This run uses the ASAP7 PDK with modified .lib files. The gates' delay, capacitance and power values were changed, so the results differ from those of the original ASAP7. The other PDK files (.lef, .gds, wire RC) are unchanged.

### src/rtl/led_blink_multi.sv
// ---------------------------------------------------------------------------
// led_blink_multi
//   Multi-channel LED blinker that sits between the board-control register
//   logic and the LED pins. Each channel has a run-time mode and a half-period.
//   Both are loaded by a one-cycle config write strobe. A global restart
//   brings every BLINK channel back into phase.
//
//   Modes: 00 OFF, 01 ON, 10 BLINK, 11 ONESHOT.
//   A period of 0 is treated as 1, so the effective period Pe is never zero.
//
// Ports
//   clk          in   system clock, rising edge
//   rst_n        in   asynchronous, active-low reset
//   cfg_we       in   config write strobe, one cycle
//   cfg_ch       in   target channel index ($clog2(NUM_CH)+1 bits)
//   cfg_mode     in   channel mode
//   cfg_period   in   half-period / on-time in cycles (CNT_W bits)
//   sync_restart in   realign all BLINK channels (cnt=0, led=1)
//   bright       in   8-bit brightness; present only with LED_PWM_EN
//   led          out  LED drive per channel, 1 = lit
//   done         out  one-cycle pulse when a ONESHOT completes
//   cfg_err      out  one-cycle pulse on a write to an invalid channel
//
// Build option
//   LED_PWM_EN   adds the bright input and an 8-bit free-running PWM counter.
//                led is then gated by (pwm_cnt < bright).
// ---------------------------------------------------------------------------
module led_blink_multi #(
    parameter int              NUM_CH     = 4,
    parameter int              CNT_W      = 24,
    parameter logic [CNT_W-1:0] DEF_PERIOD = 24'd5000000
) (
    input  logic                       clk,
    input  logic                       rst_n,
    input  logic                       cfg_we,
    input  logic [$clog2(NUM_CH):0]    cfg_ch,
    input  logic [1:0]                 cfg_mode,
    input  logic [CNT_W-1:0]           cfg_period,
    input  logic                       sync_restart,
`ifdef LED_PWM_EN
    input  logic [7:0]                 bright,
`endif
    output logic [NUM_CH-1:0]          led,
    output logic [NUM_CH-1:0]          done,
    output logic                       cfg_err
);

    localparam int CH_W = $clog2(NUM_CH) + 1;

    typedef enum logic [1:0] {
        MODE_OFF     = 2'b00,
        MODE_ON      = 2'b01,
        MODE_BLINK   = 2'b10,
        MODE_ONESHOT = 2'b11
    } mode_t;

    logic [NUM_CH-1:0] w_led_q;
    logic [NUM_CH-1:0] w_done_q;
    logic              r_cfg_err;

    // A write to a channel that does not exist only raises the error pulse.
    always_ff @(posedge clk or negedge rst_n) begin
        if (!rst_n) begin
            r_cfg_err <= 1'b0;
        end else begin
            r_cfg_err <= cfg_we && (cfg_ch >= CH_W'(NUM_CH));
        end
    end

    genvar g;
    generate
        for (g = 0; g < NUM_CH; g++) begin : g_ch
            mode_t            r_mode;
            logic [CNT_W-1:0] r_period;
            logic [CNT_W-1:0] r_cnt;
            logic             r_led;
            logic             r_done;

            mode_t            w_mode_nxt;
            logic [CNT_W-1:0] w_period_nxt;
            logic [CNT_W-1:0] w_cnt_nxt;
            logic             w_led_nxt;
            logic             w_done_nxt;
            logic             w_wr;
            logic [CNT_W-1:0] w_term;

            assign w_wr = cfg_we && (cfg_ch == CH_W'(g));
            // Terminal count is Pe-1. A zero period behaves like a period of 1.
            assign w_term = (r_period == '0) ? '0 : (r_period - 1'b1);

            // Priority: config write, then sync_restart, then terminal count.
            always_comb begin
                w_mode_nxt   = r_mode;
                w_period_nxt = r_period;
                w_cnt_nxt    = r_cnt;
                w_led_nxt    = r_led;
                w_done_nxt   = 1'b0;
                if (w_wr) begin
                    w_mode_nxt   = mode_t'(cfg_mode);
                    w_period_nxt = cfg_period;
                    w_cnt_nxt    = '0;
                    w_led_nxt    = (cfg_mode != MODE_OFF);
                end else if (sync_restart && (r_mode == MODE_BLINK)) begin
                    w_cnt_nxt = '0;
                    w_led_nxt = 1'b1;
                end else begin
                    case (r_mode)
                        MODE_OFF: begin
                            w_cnt_nxt = '0;
                            w_led_nxt = 1'b0;
                        end
                        MODE_ON: begin
                            w_cnt_nxt = '0;
                            w_led_nxt = 1'b1;
                        end
                        MODE_BLINK: begin
                            if (r_cnt == w_term) begin
                                w_cnt_nxt = '0;
                                w_led_nxt = ~r_led;
                            end else begin
                                w_cnt_nxt = r_cnt + 1'b1;
                            end
                        end
                        MODE_ONESHOT: begin
                            if (r_cnt == w_term) begin
                                w_cnt_nxt  = '0;
                                w_led_nxt  = 1'b0;
                                w_mode_nxt = MODE_OFF;
                                w_done_nxt = 1'b1;
                            end else begin
                                w_cnt_nxt = r_cnt + 1'b1;
                            end
                        end
                        default: begin
                            w_cnt_nxt = '0;
                            w_led_nxt = 1'b0;
                        end
                    endcase
                end
            end

            always_ff @(posedge clk or negedge rst_n) begin
                if (!rst_n) begin
                    r_mode   <= MODE_OFF;
                    r_period <= DEF_PERIOD;
                    r_cnt    <= '0;
                    r_led    <= 1'b0;
                    r_done   <= 1'b0;
                end else begin
                    r_mode   <= w_mode_nxt;
                    r_period <= w_period_nxt;
                    r_cnt    <= w_cnt_nxt;
                    r_led    <= w_led_nxt;
                    r_done   <= w_done_nxt;
                end
            end

            assign w_led_q[g]  = r_led;
            assign w_done_q[g] = r_done;
        end
    endgenerate

`ifdef LED_PWM_EN
    logic [7:0] r_pwm_cnt;
    logic       w_pwm_on;

    // Free-running; wraps 255 -> 0 naturally.
    always_ff @(posedge clk or negedge rst_n) begin
        if (!rst_n) begin
            r_pwm_cnt <= 8'd0;
        end else begin
            r_pwm_cnt <= r_pwm_cnt + 8'd1;
        end
    end

    // bright=0 never lights; bright=255 lights 255 of every 256 cycles.
    assign w_pwm_on = (r_pwm_cnt < bright);
    assign led      = w_led_q & {NUM_CH{w_pwm_on}};
`else
    assign led      = w_led_q;
`endif

    assign done    = w_done_q;
    assign cfg_err = r_cfg_err;

endmodule

### config.mk
export PLATFORM = asap7
export DESIGN_NAME = led_blink_multi
export DESIGN_NICKNAME = d
export VERILOG_FILES = /design/src/rtl/led_blink_multi.sv
export SDC_FILE = /design/constraint.sdc
export NUM_CORES = 1
export LEC_CHECK = 0
export BC_NLDM_LIB_FILES = /design/modified/asap7sc7p5t_AO_RVT_FF_nldm_211120.lib /design/modified/asap7sc7p5t_INVBUF_RVT_FF_nldm_220122.lib /design/modified/asap7sc7p5t_OA_RVT_FF_nldm_211120.lib /design/modified/asap7sc7p5t_SIMPLE_RVT_FF_nldm_211120.lib /design/modified/asap7sc7p5t_SEQ_RVT_FF_nldm_220123.lib
export BUFFER_PORTS_ARGS = -buffer_cell BUFx2_ASAP7_75t_R
export CAP_MARGIN = 5
export CELL_PAD_IN_SITES_DETAIL_PLACEMENT = 0
export CELL_PAD_IN_SITES_GLOBAL_PLACEMENT = 1
export CORE_MARGIN = 3
export CORE_UTILIZATION = 50
export CORNER = BC
export DETAILED_ROUTE_END_ITERATION = 16
export HOLD_SLACK_MARGIN = 12.0
export PLACE_DENSITY_LB_ADDON = 0.1
export SKIP_CTS_REPAIR_TIMING = 1
export SLEW_MARGIN = 10
export SYNTH_ARGS = -nofsm -noshare
export SYNTH_HDL_FRONTEND = slang
export SYNTH_SLANG_ARGS = --single-unit
### constraint.sdc
# times in ps, capacitances in fF
create_clock -name clk -period 490 [get_ports clk]
set_clock_uncertainty 10 [all_clocks]
set_input_delay 98 -clock clk [delete_from_list [all_inputs] [get_ports clk]]
set_output_delay 98 -clock clk [all_outputs]
set_load 0.5 [all_outputs]
### asap7_excerpts/config.mk
# Excerpt of asap7/config.mk
# The design's config.mk overrides what is set with ?=.
export DONT_USE_CELLS          = *x1p*_ASAP7* *xp*_ASAP7*
export DONT_USE_CELLS          += SDF* ICG*
export PLACE_DENSITY ?= 0.60
export MIN_ROUTING_LAYER       ?= M2
export MIN_CLK_ROUTING_LAYER   ?= M4
export MAX_ROUTING_LAYER       ?= M7
### asap7_excerpts/tech.lef
# Excerpt of asap7/lef/asap7_tech_1x_201209.lef
LAYER M1
  TYPE ROUTING ;
  DIRECTION VERTICAL ;
  PITCH 0.036 ;
  WIDTH 0.018 ;
END M1
LAYER M2
  TYPE ROUTING ;
  DIRECTION HORIZONTAL ;
  WIDTH 0.018 ;
  PITCH 0.045 0.036 ;
END M2
LAYER M3
  TYPE ROUTING ;
  DIRECTION VERTICAL ;
  PITCH 0.036 ;
  WIDTH 0.018 ;
END M3
LAYER M4
  TYPE ROUTING ;
  DIRECTION HORIZONTAL ;
  PITCH 0.048 ;
  WIDTH 0.024 ;
END M4
LAYER M5
  TYPE ROUTING ;
  DIRECTION VERTICAL ;
  PITCH 0.048 ;
  WIDTH 0.024 ;
END M5
LAYER M6
  TYPE ROUTING ;
  DIRECTION HORIZONTAL ;
  PITCH 0.064 ;
  WIDTH 0.032 ;
END M6
LAYER M7
  TYPE ROUTING ;
  DIRECTION VERTICAL ;
  PITCH 0.064 ;
  WIDTH 0.032 ;
  TYPE ROUTING ;
  DIRECTION VERTICAL ;
END M7
# Excerpt of asap7/lef/asap7sc7p5t_28_R_1x_220121a.lef
SITE asap7sc7p5t
  CLASS CORE ;
  SIZE 0.054 BY 0.270 ;
END asap7sc7p5t
### asap7_excerpts/setRC.tcl
# Excerpt of asap7/setRC.tcl
# Resistance in kohm and capacitance in fF, per um of wire. Final timing uses extracted values instead.
set_layer_rc -layer M2 -resistance 4.62311E-02 -capacitance 1.84542E-01
set_layer_rc -layer M3 -resistance 3.63251E-02 -capacitance 1.53955E-01
set_layer_rc -layer M4 -resistance 2.03083E-02 -capacitance 1.89434E-01
set_layer_rc -layer M5 -resistance 1.93005E-02 -capacitance 1.71593E-01
set_layer_rc -layer M6 -resistance 1.18619E-02 -capacitance 1.76146E-01
set_layer_rc -layer M7 -resistance 1.25311E-02 -capacitance 1.47030E-01
set_wire_rc -signal -resistance 3.23151E-02 -capacitance 1.73323E-01
set_wire_rc -clock -resistance 5.13971E-02 -capacitance 1.44549E-01
### asap7_excerpts/modified/cells.lib
/* Modified .lib (not the original ASAP7 values) */
/* An excerpt, not the whole library; the values are the modified ones that the flow read. Cells:
   for some kinds of gate, the type with the most total area after synthesis of run 1. It also
   covers part of the worst setup path after layout of run 1. Delay tables are given for some arcs
   of that path, cut to the rows and columns near its slews and loads. The other tables are samples,
   cut to their first index points. All files have the units and conditions of the first. Everything
   else is left out. */
/* /design/modified/asap7sc7p5t_AO_RVT_FF_nldm_211120.lib (modified) */
library (asap7sc7p5t_AO_RVT_FF_nldm_211120) {
  delay_model : table_lookup;
  capacitive_load_unit (1,ff);
  leakage_power_unit : "1pW";
  time_unit : "1ps";
  voltage_unit : "1V";
  nom_voltage : 0.77;
  lu_table_template (delay_template_7x7_x1) {
    variable_1 : input_net_transition;
    variable_2 : total_output_net_capacitance;
  }
  power_lut_template (power_template_7x7_x1) {
    variable_1 : input_transition_time;
    variable_2 : total_output_net_capacitance;
  }
  cell (AO21x1_ASAP7_75t_R) {
    area : 0.08748;
    leakage_power () {
      value : 132.044;
    }
    pin (Y) {
      direction : output;
      function : "(A1 * A2) + (B)";
      internal_power () {
        related_pin : "B";
        when : "(!A1 * !A2)";
        rise_power (power_template_7x7_x1) {
          index_1 ("5, 10, 20");
          index_2 ("0.72, 1.44");
          values ( \
            "0.104633, 0.109555", \
            "0.0996089, 0.103659", \
            "0.0966672, 0.100339" \
          );
        }
      }
    }
    pin (A1) {
      direction : input;
      capacitance : 0.483606;
    }
    pin (A2) {
      direction : input;
      capacitance : 0.494655;
    }
    pin (B) {
      direction : input;
      capacitance : 0.494881;
    }
  }
  cell (AOI211x1_ASAP7_75t_R) {
    area : 0.17496;
    pin (Y) {
      direction : output;
      function : "(!A1 * !B * !C) + (!A2 * !B * !C)";
      timing () {
        related_pin : "A2";
        timing_sense : negative_unate;
        timing_type : combinational;
        cell_rise (delay_template_7x7_x1) {
          index_1 ("10, 20");
          index_2 ("0.72, 1.44, 2.88");
          values ( \
            "8.72777, 11.125, 15.7935", \
            "9.84539, 12.4814, 17.2732" \
          );
        }
      }
    }
    pin (A1) {
      direction : input;
      capacitance : 0.714301;
    }
    pin (A2) {
      direction : input;
      capacitance : 0.77766;
    }
    pin (B) {
      direction : input;
      capacitance : 0.760557;
    }
    pin (C) {
      direction : input;
      capacitance : 0.82655;
    }
  }
}
/* /design/modified/asap7sc7p5t_INVBUF_RVT_FF_nldm_220122.lib (modified) */
library (asap7sc7p5t_INVBUF_RVT_FF_nldm_211120) {
  lu_table_template (delay_template_7x7_x1) {
    variable_1 : input_net_transition;
    variable_2 : total_output_net_capacitance;
  }
  cell (BUFx2_ASAP7_75t_R) {
    area : 0.0729;
    leakage_power () {
      value : 76.5412;
    }
    pin (Y) {
      direction : output;
      function : "A";
    }
    pin (A) {
      direction : input;
      capacitance : 0.542419;
    }
  }
  cell (BUFx3_ASAP7_75t_R) {
    area : 0.08748;
    pin (Y) {
      direction : output;
      function : "A";
      timing () {
        related_pin : "A";
        timing_sense : positive_unate;
        timing_type : combinational;
        cell_rise (delay_template_7x7_x1) {
          index_1 ("40, 80");
          index_2 ("5.76, 11.52");
          values ( \
            "33.2035, 40.5953", \
            "39.8391, 47.2591" \
          );
        }
      }
    }
    pin (A) {
      direction : input;
      capacitance : 0.651902;
    }
  }
  cell (INVx1_ASAP7_75t_R) {
    area : 0.04374;
    leakage_power () {
      value : 41.0964;
    }
    pin (Y) {
      direction : output;
      function : "!A";
      timing () {
        related_pin : "A";
        timing_sense : negative_unate;
        timing_type : combinational;
        cell_rise (delay_template_7x7_x1) {
          index_1 ("5, 10, 20");
          index_2 ("0.72, 1.44");
          values ( \
            "4.89066, 6.75026", \
            "6.28242, 8.33379", \
            "8.25202, 10.9769" \
          );
        }
      }
    }
    pin (A) {
      direction : input;
      capacitance : 0.608507;
    }
  }
}
/* /design/modified/asap7sc7p5t_OA_RVT_FF_nldm_211120.lib (modified) */
library (asap7sc7p5t_OA_RVT_FF_nldm_211120) {
  lu_table_template (delay_template_7x7_x1) {
    variable_1 : input_net_transition;
    variable_2 : total_output_net_capacitance;
  }
  cell (OAI21x1_ASAP7_75t_R) {
    area : 0.11664;
    leakage_power () {
      value : 105.311;
    }
    pin (Y) {
      direction : output;
      function : "(!A1 * !A2) + (!B)";
      timing () {
        related_pin : "A2";
        timing_sense : negative_unate;
        timing_type : combinational;
        cell_fall (delay_template_7x7_x1) {
          index_1 ("10, 20, 40");
          index_2 ("0.72, 1.44, 2.88");
          values ( \
            "10.6302, 13.0205, 17.4385", \
            "12.632, 15.3328, 20.1828", \
            "15.3543, 18.6906, 24.4298" \
          );
        }
      }
    }
    pin (A1) {
      direction : input;
      capacitance : 1.06572;
    }
    pin (A2) {
      direction : input;
      capacitance : 0.927871;
    }
    pin (B) {
      direction : input;
      capacitance : 1.18585;
    }
  }
}
/* /design/modified/asap7sc7p5t_SIMPLE_RVT_FF_nldm_211120.lib (modified) */
library (asap7sc7p5t_SIMPLE_RVT_FF_nldm_250407) {
  lu_table_template (delay_template_7x7) {
    variable_1 : input_net_transition;
    variable_2 : total_output_net_capacitance;
  }
  power_lut_template (power_template_7x7) {
    variable_1 : input_transition_time;
    variable_2 : total_output_net_capacitance;
  }
  cell (AND3x1_ASAP7_75t_R) {
    area : 0.08748;
    cell_leakage_power : 88.9856;
    leakage_power () {
      value : 88.9856;
    }
    pin (Y) {
      direction : output;
      function : "(A * B * C)";
      internal_power () {
        related_pin : "C";
        rise_power (power_template_7x7) {
          index_1 ("5, 10");
          index_2 ("0.72, 1.44, 2.88");
          values ( \
            "0.267973, 0.27525, 0.284031", \
            "0.260071, 0.267269, 0.276078" \
          );
        }
      }
    }
    pin (A) {
      direction : input;
      capacitance : 0.489991;
    }
    pin (B) {
      direction : input;
      capacitance : 0.459335;
    }
    pin (C) {
      direction : input;
      capacitance : 0.484063;
    }
  }
  cell (AND4x2_ASAP7_75t_R) {
    area : 0.11664;
    pin (Y) {
      direction : output;
      function : "(A * B * C * D)";
      timing () {
        related_pin : "B";
        timing_sense : positive_unate;
        timing_type : combinational;
        cell_rise (delay_template_7x7) {
          index_1 ("20, 40");
          index_2 ("2.88, 5.76, 11.52");
          values ( \
            "45.3946, 53.1076, 66.1272", \
            "50.9201, 58.7173, 71.7962" \
          );
        }
      }
    }
    pin (A) {
      direction : input;
      capacitance : 0.492636;
    }
    pin (B) {
      direction : input;
      capacitance : 0.460232;
    }
    pin (C) {
      direction : input;
      capacitance : 0.458525;
    }
    pin (D) {
      direction : input;
      capacitance : 0.471824;
    }
  }
  cell (NAND2x1_ASAP7_75t_R) {
    area : 0.08748;
    cell_leakage_power : 135.822;
    leakage_power () {
      value : 135.822;
    }
    pin (Y) {
      direction : output;
      function : "(!A) + (!B)";
      timing () {
        related_pin : "A";
        timing_sense : negative_unate;
        timing_type : combinational;
        cell_rise (delay_template_7x7) {
          index_1 ("5, 10, 20");
          index_2 ("0.72, 1.44, 2.88");
          values ( \
            "11.9426, 15.0261, 21.0199", \
            "14.4667, 17.5686, 23.6033", \
            "18.9332, 22.624, 28.8966" \
          );
        }
      }
    }
    pin (A) {
      direction : input;
      capacitance : 1.07898;
    }
    pin (B) {
      direction : input;
      capacitance : 1.08055;
    }
  }
  cell (NOR2x1_ASAP7_75t_R) {
    area : 0.08748;
    cell_leakage_power : 38.5332;
    leakage_power () {
      value : 38.5332;
    }
    pin (Y) {
      direction : output;
      function : "(!A * !B)";
    }
    pin (A) {
      direction : input;
      capacitance : 1.02407;
    }
    pin (B) {
      direction : input;
      capacitance : 1.03794;
    }
  }
  cell (NOR2x2_ASAP7_75t_R) {
    area : 0.1458;
    pin (Y) {
      direction : output;
      function : "(!A * !B)";
      timing () {
        related_pin : "A";
        timing_sense : negative_unate;
        timing_type : combinational;
        cell_fall (delay_template_7x7) {
          index_1 ("40, 80, 160");
          index_2 ("2.88, 5.76, 11.52");
          values ( \
            "25.3808, 32.9591, 45.2858", \
            "32.9961, 42.9681, 59.1333", \
            "43.3239, 56.307, 77.6954" \
          );
        }
      }
    }
    pin (A) {
      direction : input;
      capacitance : 1.98181;
    }
    pin (B) {
      direction : input;
      capacitance : 2.09299;
    }
  }
  cell (OR3x1_ASAP7_75t_R) {
    area : 0.08748;
    cell_leakage_power : 120.131;
    leakage_power () {
      value : 120.131;
    }
    pin (Y) {
      direction : output;
      function : "(A) + (B) + (C)";
      timing () {
        related_pin : "A";
        timing_sense : positive_unate;
        timing_type : combinational;
        cell_rise (delay_template_7x7) {
          index_1 ("5, 10, 20");
          index_2 ("0.72, 1.44");
          values ( \
            "8.88712, 10.7388", \
            "10.1391, 11.9931", \
            "11.8491, 13.7299" \
          );
        }
      }
    }
    pin (A) {
      direction : input;
      capacitance : 0.503345;
    }
    pin (B) {
      direction : input;
      capacitance : 0.472154;
    }
    pin (C) {
      direction : input;
      capacitance : 0.497626;
    }
  }
  cell (TIEHIx1_ASAP7_75t_R) {
    area : 0.04374;
    cell_leakage_power : 0.864846;
    leakage_power () {
      value : 0.864846;
    }
    pin (H) {
      direction : output;
      function : "1";
    }
  }
  cell (XNOR2x2_ASAP7_75t_R) {
    area : 0.16038;
    cell_leakage_power : 142.016;
    leakage_power () {
      value : 142.016;
    }
    pin (Y) {
      direction : output;
      function : "(A * B) + (!A * !B)";
      timing () {
        related_pin : "A";
        timing_sense : non_unate;
        timing_type : combinational;
        cell_rise (delay_template_7x7) {
          index_1 ("5, 10");
          index_2 ("1.44, 2.88");
          values ( \
            "18.6618, 20.7024", \
            "19.7016, 21.7472" \
          );
        }
      }
    }
    pin (A) {
      direction : input;
      capacitance : 0.876614;
    }
    pin (B) {
      direction : input;
      capacitance : 0.821615;
    }
  }
}
/* /design/modified/asap7sc7p5t_SEQ_RVT_FF_nldm_220123.lib (modified) */
library (asap7sc7p5t_SEQ_RVT_FF_nldm_220123) {
  lu_table_template (delay_template_7x7) {
    variable_1 : input_net_transition;
    variable_2 : total_output_net_capacitance;
  }
  power_lut_template (passive_power_template_7x1) {
    variable_1 : input_transition_time;
  }
  cell (DFFASRHQNx1_ASAP7_75t_R) {
    area : 0.37908;
    leakage_power () {
      value : 247.872;
    }
    pin (QN) {
      direction : output;
      function : "IQN";
      timing () {
        related_pin : "CLK";
        timing_sense : non_unate;
        timing_type : rising_edge;
        cell_rise (delay_template_7x7) {
          index_1 ("10, 20");
          index_2 ("2.88, 5.76");
          values ( \
            "47.3551, 56.9343", \
            "50.0357, 59.6179" \
          );
        }
      }
    }
    pin (CLK) {
      direction : input;
      capacitance : 0.347175;
      internal_power () {
        when : "(!D * !RESETN * !SETN * !QN)";
        rise_power (passive_power_template_7x1) {
          index_1 ("5, 10, 20");
          values ( \
            "0.38802, 0.382406, 0.376968" \
          );
        }
      }
    }
    pin (D) {
      direction : input;
      capacitance : 0.430166;
    }
    pin (RESETN) {
      direction : input;
      capacitance : 0.554007;
    }
    pin (SETN) {
      direction : input;
      capacitance : 0.803477;
    }
    ff (IQN,IQNN) {
      clear : "!SETN";
      clocked_on : "CLK";
      next_state : "!D";
      preset : "!RESETN";
    }
  }
}
The following results are with the modified .lib, not the original.
# == The excerpt's cells in the synthesized netlist of run 1 ==
# synth_cell_usage
cell_type,n,area_um2
DFFASRHQNx1,209,79.228
AND3x1,174,15.222
AO21x1,150,13.122
XNOR2x2,70,11.227
NAND2x1,105,9.185
NOR2x1,101,8.835
OR3x1,69,6.036
BUFx2,73,5.322
INVx1,121,5.293
AOI211x1,20,3.499
OAI21x1,29,3.383
BUFx3,15,1.312
AND4x2,6,0.700
NOR2x2,2,0.292
TIEHIx1,1,0.044
types not in the excerpt (32),513,62.417
all cells,1658,225.115

# == Slew, load and delay along the final worst setup path of run 1 ==
# With extracted wires. A load is pins plus wire; the timer also models wire resistance, so a delay can differ from the table's value at that load.
# layout_path_start
kind,register to register
launch_clock_arrival_ps,104.1
# layout_path_arcs
cell_type,arc,edge_in_out,input_wire_delay_ps,input_transition_ps,load_fF,cell_delay_ps,t_out_ps
DFFASRHQNx1,CLK -> QN,rise -> rise,0.0,14.8,3.75,51.4,155.6
AND4x2,B -> Y,rise -> rise,0.2,32.8,4.92,54.1,209.8
AND4x2,A -> Y,rise -> rise,0.7,34.4,10.13,66.8,277.3
BUFx3,A -> Y,rise -> rise,1.8,58.5,6.98,37.6,316.8
AND4x1,D -> Y,rise -> rise,0.5,25.5,1.67,39.4,356.6
OAI21x1,A2 -> Y,rise -> fall,0.2,24.3,0.84,13.7,370.5
AOI211x1,A2 -> Y,fall -> rise,0.1,16.4,0.45,8.5,379.0
OA211x2,B -> Y,rise -> rise,0.0,11.0,0.75,30.0,409.0
AND4x2,A -> Y,rise -> rise,0.1,12.1,7.21,52.2,461.3
NOR2x2,A -> Y,rise -> fall,1.3,44.3,11.51,45.5,508.1
AND2x6,A -> Y,fall -> fall,2.9,61.8,0.54,44.5,555.6
# layout_path_end
arrival_ps,555.6
required_time_ps,578.0
setup_slack_ps,22.4

The following results are with the modified .lib, not the original.
==> impl_metrics.env, run 1 <==
export IMPL_layout_min_cycle_time_ps=467.6
export IMPL_postLayoutCoreUtil_pct=56.07
export IMPL_worstPathRequired_ps=578
export IMPL_cts_htree_levels=1
export IMPL_r2r_setup_slack_ps=22
export IMPL_ctsLongestPathBuffers=3
export IMPL_route_detailed_drc=0
export IMPL_grt_pass1_wl_um=7762
export IMPL_status="completed"
export IMPL_vias=16415
export IMPL_overflow=0
export IMPL_nets=1946
export IMPL_numCtsBuffers=25
export IMPL_io_buffers=41
export IMPL_ir_drop_mv=2.874
export IMPL_place_inst=2011
export IMPL_grt_max_degree=76
export IMPL_fillers=2395
export IMPL_synth_cells=1658
export IMPL_die_h_um=27.22
export IMPL_die_area_um2=740.8
export IMPL_insertion_delay_ps=107
export IMPL_wirelength_um=5098
export IMPL_fmax_mhz=2139
export IMPL_arrival_ps=556
export IMPL_p_per_area_nw_per_um2=7621
export IMPL_synth_area_um2=225.1
export IMPL_syn_area_per_cell_um2=0.1358
export IMPL_async_reset_ff_share_pct=100.0
export IMPL_io_pins=42
export IMPL_stdcell_count=2082
export IMPL_finalWeightedCongestion=0.5888
export IMPL_dpl_worst_slack_ps=9.095
export IMPL_period_share_pct=95.43
export IMPL_setup_slack_ps=22.41
export IMPL_antenna_cells=0
export IMPL_cp_start_kind="flip-flop"
export IMPL_dp_hpwl_um=3870
export IMPL_drt_vias_per_instance=7.884
export IMPL_report_final_slew_viol_count=0
export IMPL_wl_per_cell_um=2.449
export IMPL_ys_types=47
export IMPL_drive_gt1_share_pct=25.16
export IMPL_setup_viol=0
export IMPL_yosys_warnings=1
export IMPL_dr_pass1_iters=4
export IMPL_postRouteAntennaNets=0
export IMPL_synth_flop_cell="DFFASRHQNx1"
export IMPL_clock_sinks=209
export IMPL_worst_pin_slew_ps=204.1
export IMPL_power_leakage_nw=165.5
export IMPL_fin_tns_setup_ps=0
export IMPL_grt_pass1_vias=14475
export IMPL_finalHoldViolations=0
export IMPL_end_kind="flip-flop"
export IMPL_rsz0062_at_grt="no"
export IMPL_max_slew_margin_pct=36.23
export IMPL_root_buffer="BUFx4"
export IMPL_clk_pin_slew_ps=16
export IMPL_drv_cap=0
export IMPL_area_delta_synth_final_pct=9.605
export IMPL_crit_fanout=13
export IMPL_start_util_pct=51.15
export IMPL_cts_tree="done"
export IMPL_holdCritPathClass="input pin to flip-flop"
export IMPL_total_power_mw=1.881
export IMPL_yosysSeqAreaShare_pct=35.19
export IMPL_grt_total_usage_pct=7.956
export IMPL_coreArea_um2=440.1
export IMPL_dr_first_iter_drc_count=443
export IMPL_fp_row_count=77
export IMPL_synth_seq_cells=209
export IMPL_crit_type="flip-flop to flip-flop"
export IMPL_fp_dieW_um=27.22
==> layout by cell type (no fill, tap or decap), drive strengths merged, types with 4 or more instances in the layout <==
| cell | netlist | final |
|---|---|---|
| AO32 | 12 | 12 |
| AND2 | 73 | 73 |
| XNOR2 | 70 | 70 |
| AO211 | 8 | 8 |
| OR4 | 36 | 36 |
| AO221 | 5 | 5 |
| BUF | 92 | 152 |
| NAND3 | 22 | 22 |
| AO22 | 4 | 4 |
| OR5 | 20 | 20 |
| AND4 | 85 | 85 |
| INV | 121 | 122 |
| AOI211 | 20 | 20 |
| OA211 | 27 | 27 |
| OR3 | 73 | 73 |
| NOR2 | 103 | 104 |
| AND3 | 177 | 177 |
| AOI22 | 5 | 5 |
| XOR2 | 55 | 55 |
| AO21 | 150 | 150 |
| NAND2 | 105 | 105 |
| AND5 | 27 | 27 |
| OR2 | 40 | 40 |
| TIEHI | 1 | 209 |
| DFFASRHQN | 209 | 209 |
| AO31 | 8 | 8 |
| AOI21 | 30 | 30 |
| NOR3 | 16 | 16 |
| OAI21 | 29 | 29 |
| OA21 | 27 | 27 |
==> critical path: stages (launching register included) <==
cell and delay [ps]:
DFFASRHQNx1 51, AND4x2 54, AND4x2 67, BUFx3 38, AND4x1 39, OAI21x1 14
AOI211x1 8, OA211x2 30, AND4x2 52, NOR2x2 46, AND2x6 45
==> state kept, by name (all words and copies together), names as in the netlist <==
register / count
cfg_err: 1
g_ch.r_cnt: 96
g_ch.r_done: 4
g_ch.r_led: 4
g_ch.r_mode: 8
g_ch.r_period: 96
==> path summary, 6_finish.rpt <==
path / endpoint / startpoint / depth (start not counted)
worst min-delay path: g_ch[3].r_period[6] / cfg_period[6] / 3
worst max-delay path: g_ch[1].r_cnt[18] / g_ch[1].r_period[9] / 10
worst max register to register: g_ch[1].r_cnt[18] / g_ch[1].r_period[9] / 10
worst min register to register: g_ch[3].r_mode[0] / g_ch[3].r_mode[0] / 2
min in group asynchronous: g_ch[1].r_cnt[21] / rst_n / 2
max in group asynchronous: g_ch[2].r_mode[0] / rst_n / 3
==> stage by stage <==
stage          hold WS, ps  instance area (um2)
3_3_place_gp         35.19                238.4
4_1_cts             -1.365                244.6
5_1_grt              13.11                246.7
3_5_place_dp         34.90                238.4
6_report             21.65                246.7
2_1_floorplan        32.74                234.2
==> cells in the mapped netlist (2+ instances only) <==
cell type / count / area, um2
AND2x2: 66 / 5.774
AND2x6: 6 / 1.050
AND3x1: 174 / 15.22
AND3x2: 3 / 0.3062
AND4x1: 79 / 8.063
AND4x2: 6 / 0.6998
AND5x1: 24 / 2.799
AND5x2: 3 / 0.8748
AO211x2: 8 / 1.866
AO21x1: 150 / 13.12
AO221x1: 4 / 0.5832
AO22x1: 4 / 0.5249
AO31x2: 8 / 1.866
AO32x1: 12 / 1.400
AOI211x1: 20 / 3.499
AOI21x1: 30 / 3.499
AOI221x1: 2 / 0.4082
AOI22x1: 5 / 0.7290
BUFx2: 73 / 5.322
BUFx3: 15 / 1.312
BUFx6f: 3 / 0.4374
DFFASRHQNx1: 209 / 79.23
INVx1: 121 / 5.293
NAND2x1: 105 / 9.185
NAND3x1: 22 / 3.528
NOR2x1: 101 / 8.835
NOR2x2: 2 / 0.2916
NOR3x1: 16 / 2.566
OA211x2: 27 / 3.149
OA21x2: 27 / 2.756
OA31x2: 2 / 0.4374
OAI21x1: 29 / 3.383
OAI22x1: 3 / 0.4374
OR2x2: 39 / 3.412
OR3x1: 69 / 6.036
OR3x2: 3 / 0.3062
OR4x1: 36 / 3.674
OR5x1: 20 / 2.333
XNOR2x2: 70 / 11.23
XOR2x2: 55 / 8.821
==> per-layer routing <==
metal | global-route usage (%) | routed length [um] | vias to the layer above
M5 | 1.264 | 119 | 0
M1 | - | - | 6195
M3 | 16.04 | 2498 | 823
M4 | 1.577 | 424 | 76
M7 | 0 | 0 | -
M6 | 0 | 0 | 0
M2 | 19.63 | 2056 | 9321
==> where the power goes <==
| group | internal [mW] | total (mW) | switching [mW] |
|---|---|---|---|
| Clock | 0.213 | 0.403 | 0.190 |
| Combinational | 0.384 | 0.715 | 0.331 |
| Sequential | 0.651 | 0.762 | 0.111 |
| Total | 1.25 | 1.88 | 0.632 |
==> cell type report <==
class / instances / area, um2 / share of cell area, %
Inverter: 121 / 5.293 / 2.145
Tap cell: 154 / 4.491 / 1.820
Timing Repair Buffer: 111 / 8.908 / 3.610
Tie cell: 209 / 9.142 / 3.705
Sequential cell: 209 / 79.23 / 32.11
Clock buffer: 41 / 6.036 / 2.446
Multi-Input combinational cell: 1236 / 133.6 / 54.13
Clock inverter: 1 / 0.07290 / 0.02955
==> cell families after synthesis <==
logic type	after synthesis	share of synthesized area [%]
AND/OR/NAND/NOR	777	33.47
flip-flops	209	35.19
XOR/XNOR	125	8.905
other	1	0.01943
buffers and inverters	213	5.544
AO/OA/AOI/OAI	333	16.87
Power figures use the tool's default switching activity.
==> run 2, diff against run 1 <==
--- a/config.mk
+++ b/config.mk
@@ -13,6 +13,8 @@
 export CORE_MARGIN = 3
 export CORE_UTILIZATION = 50
 export CORNER = BC
+export CTS_BUF_LIST = BUFx16f_ASAP7_75t_R
+export CTS_CLUSTER_DIAMETER = 20
 export DETAILED_ROUTE_END_ITERATION = 16
 export HOLD_SLACK_MARGIN = 12.0
 export PLACE_DENSITY_LB_ADDON = 0.1
The following results are with the modified .lib, not the original.
==> run 2 against run 1 <==
Compared with the run above: flip-flop and latch count is the same; fmax is essentially flat; routed wire length shrank 0.84%; clock power is essentially flat; setup slack is essentially flat; power is essentially flat; clock-buffer cell count shrank 25; design area shrank 1.1%; largest power group unchanged.
==> impl_metrics.env, run 2 (synthesized netlist as in run 1, its figures left out) <==
export IMPL_status="completed"
export IMPL_arrival_ps=525
export IMPL_ctsLongestPathBuffers=3
export IMPL_crit_fanout=13
export IMPL_overflow=0
export IMPL_dr_pass1_iters=4
export IMPL_finalHoldViolations=0
export IMPL_period_share_pct=95.43
export IMPL_rsz0062_at_grt="no"
export IMPL_finalWeightedCongestion=0.5888
export IMPL_postRouteAntennaNets=0
export IMPL_clock_sinks=209
export IMPL_wl_per_cell_um=2.484
export IMPL_power_net_switching_mw=0.6402
export IMPL_clk_pin_slew_ps=14
export IMPL_route_detailed_drc=0
export IMPL_seq_area_um2=79.23
export IMPL_fp_dieW_um=27.22
export IMPL_vias=16255
export IMPL_wirelength_um=5055
export IMPL_io_buffers=41
export IMPL_die_area_um2=740.8
export IMPL_insertion_delay_ps=76
export IMPL_grt_max_degree=76
export IMPL_comb_power_share_pct=37.9
export IMPL_reg_largest_list="g_ch.r_cnt (96), g_ch.r_period (96), g_ch.r_mode (8)"
export IMPL_intPower_mw=1.240
export IMPL_root_buffer="BUFx16f"
export IMPL_p_seq_share_pct=40.6
export IMPL_coreArea_um2=440.1
export IMPL_nets=1907
export IMPL_r2r_cells=10
export IMPL_whs_ps=35.75
export IMPL_reg2reg_from="g_ch[1].r_period[9]"
export IMPL_layout_min_cycle_time_ps=467.6
export IMPL_dr_first_iter_drc_count=410
export IMPL_worstPathRequired_ps=548
export IMPL_fmax_mhz=2139
export IMPL_hold_depth=2
export IMPL_crit_type="flip-flop to flip-flop"
export IMPL_fin_tns_setup_ps=0
export IMPL_fillers=2394
export IMPL_cp_start_kind="flip-flop"
export IMPL_cts_tree="done"
export IMPL_max_slew_margin_pct=34.85
export IMPL_grt_pass1_wl_um=7718
export IMPL_die_h_um=27.22
export IMPL_antenna_cells=0
export IMPL_cp_startpoint="g_ch[1].r_period[9]"
export IMPL_grt_total_usage_pct=7.912
export IMPL_power_leakage_nw=164.8
export IMPL_fp_row_count=77
export IMPL_cts_htree_levels=1
export IMPL_final_cell_mix="DFFASRHQNx1 (209), TIEHIx1 (209), AND3x1 (174)"
export IMPL_grt_pass1_vias=14367
export IMPL_worst_pin_slew_ps=208.5
export IMPL_drt_vias_per_instance=7.988
export IMPL_stdcell_count=2035
export IMPL_report_final_slew_viol_count=0
export IMPL_end_kind="flip-flop"
export IMPL_dp_hpwl_um=3870
export IMPL_drv_cap=0
export IMPL_drive_gt1_share_pct=23.18
export IMPL_p_clk_share_pct=21.6
export IMPL_start_util_pct=51.15
export IMPL_r2r_setup_slack_ps=22
export IMPL_ir_drop_mv=3.358
export IMPL_swShare_pct=34.05
export IMPL_io_pins=42
export IMPL_holdCritPathClass="flip-flop to flip-flop"
export IMPL_place_inst=2011
export IMPL_setup_viol=0
export IMPL_area_delta_synth_final_pct=8.452
export IMPL_p_per_area_nw_per_um2=7702
export IMPL_worstHoldStart="g_ch[3].r_mode[0]"
export IMPL_multi_input_area_um2=133.6
export IMPL_min_to="g_ch[3].r_mode[0]"
export IMPL_reg2reg_to="g_ch[1].r_cnt[23]"
export IMPL_numCtsBuffers=14
## run 2: cell count changes in the layout (fill, tap and decap cells not counted), sizes merged
cell and delta:
BUF -53, INV +6
## run 2: power groups by stage
stage | logic [mW] | registers, mW | clock network (mW)
after floorplan | 0.638 | 0.746 | 0
final | 0.712 | 0.763 | 0.406
after global placement | 0.704 | 0.773 | 0
after global routing | 0.748 | 0.770 | 0.430
after CTS | 0.711 | 0.762 | 0.414
after detailed placement | 0.709 | 0.775 | 0
## run 2: final cells by class
cell class / count / share of cell area (%)
clock buffer: 16 / 2.102
clock inverter: 7 / 0.1732
inverter: 121 / 2.168
multi-input combinational: 1236 / 54.71
sequential: 209 / 32.45
tap: 154 / 1.839
tie: 209 / 3.744
timing repair buffer: 83 / 2.813
## run 2: layer usage
layer | wire length, um | up-vias | part of all wire (%) | track usage [%]
M2 | 2062 | 9278 | 41 | 19.59
M4 | 401 | 66 | 7.9 | 1.488
M5 | 100 | 0 | 2.0 | 1.109
M7 | 0 | - | 0 | 0
M6 | 0 | 0 | 0 | 0
M3 | 2491 | 802 | 49 | 16.06
M1 | - | 6109 | - | -
## run 2: worst max path at each step
stage	endpoint	slack [ps]
after global placement	g_ch[1].r_cnt[23]	14
after CTS	g_ch[1].r_cnt[23]	5
after detailed placement	g_ch[1].r_cnt[23]	9
final	g_ch[1].r_cnt[23]	22
after global routing	g_ch[1].r_cnt[18]	5
after floorplan	g_ch[2].r_done	44
## run 2: critical path, cell delays in order (launching register included)
cell	delay [ps]
DFFASRHQNx1	51
AND4x2	54
AND4x2	67
BUFx3	38
AND4x1	39
OAI21x1	14
AOI211x1	8
OA211x2	30
AND4x2	52
NOR2x2	45
AND2x6	44
## run 2: through the flow
stage / setup slack (ps) / power (mW) / utilization [%] / area [um2]
final: 22.38 / 1.880 / 55.48 / 244.1
after CTS: 5.272 / 1.887 / 55.44 / 244.0
after global routing: 4.515 / 1.948 / 55.48 / 244.1
after global placement: 14.39 / 1.478 / 54.18 / 238.4
after floorplan: 44.01 / 1.384 / - / 234.2
after detailed placement: 9.095 / 1.483 / 54.18 / 238.4
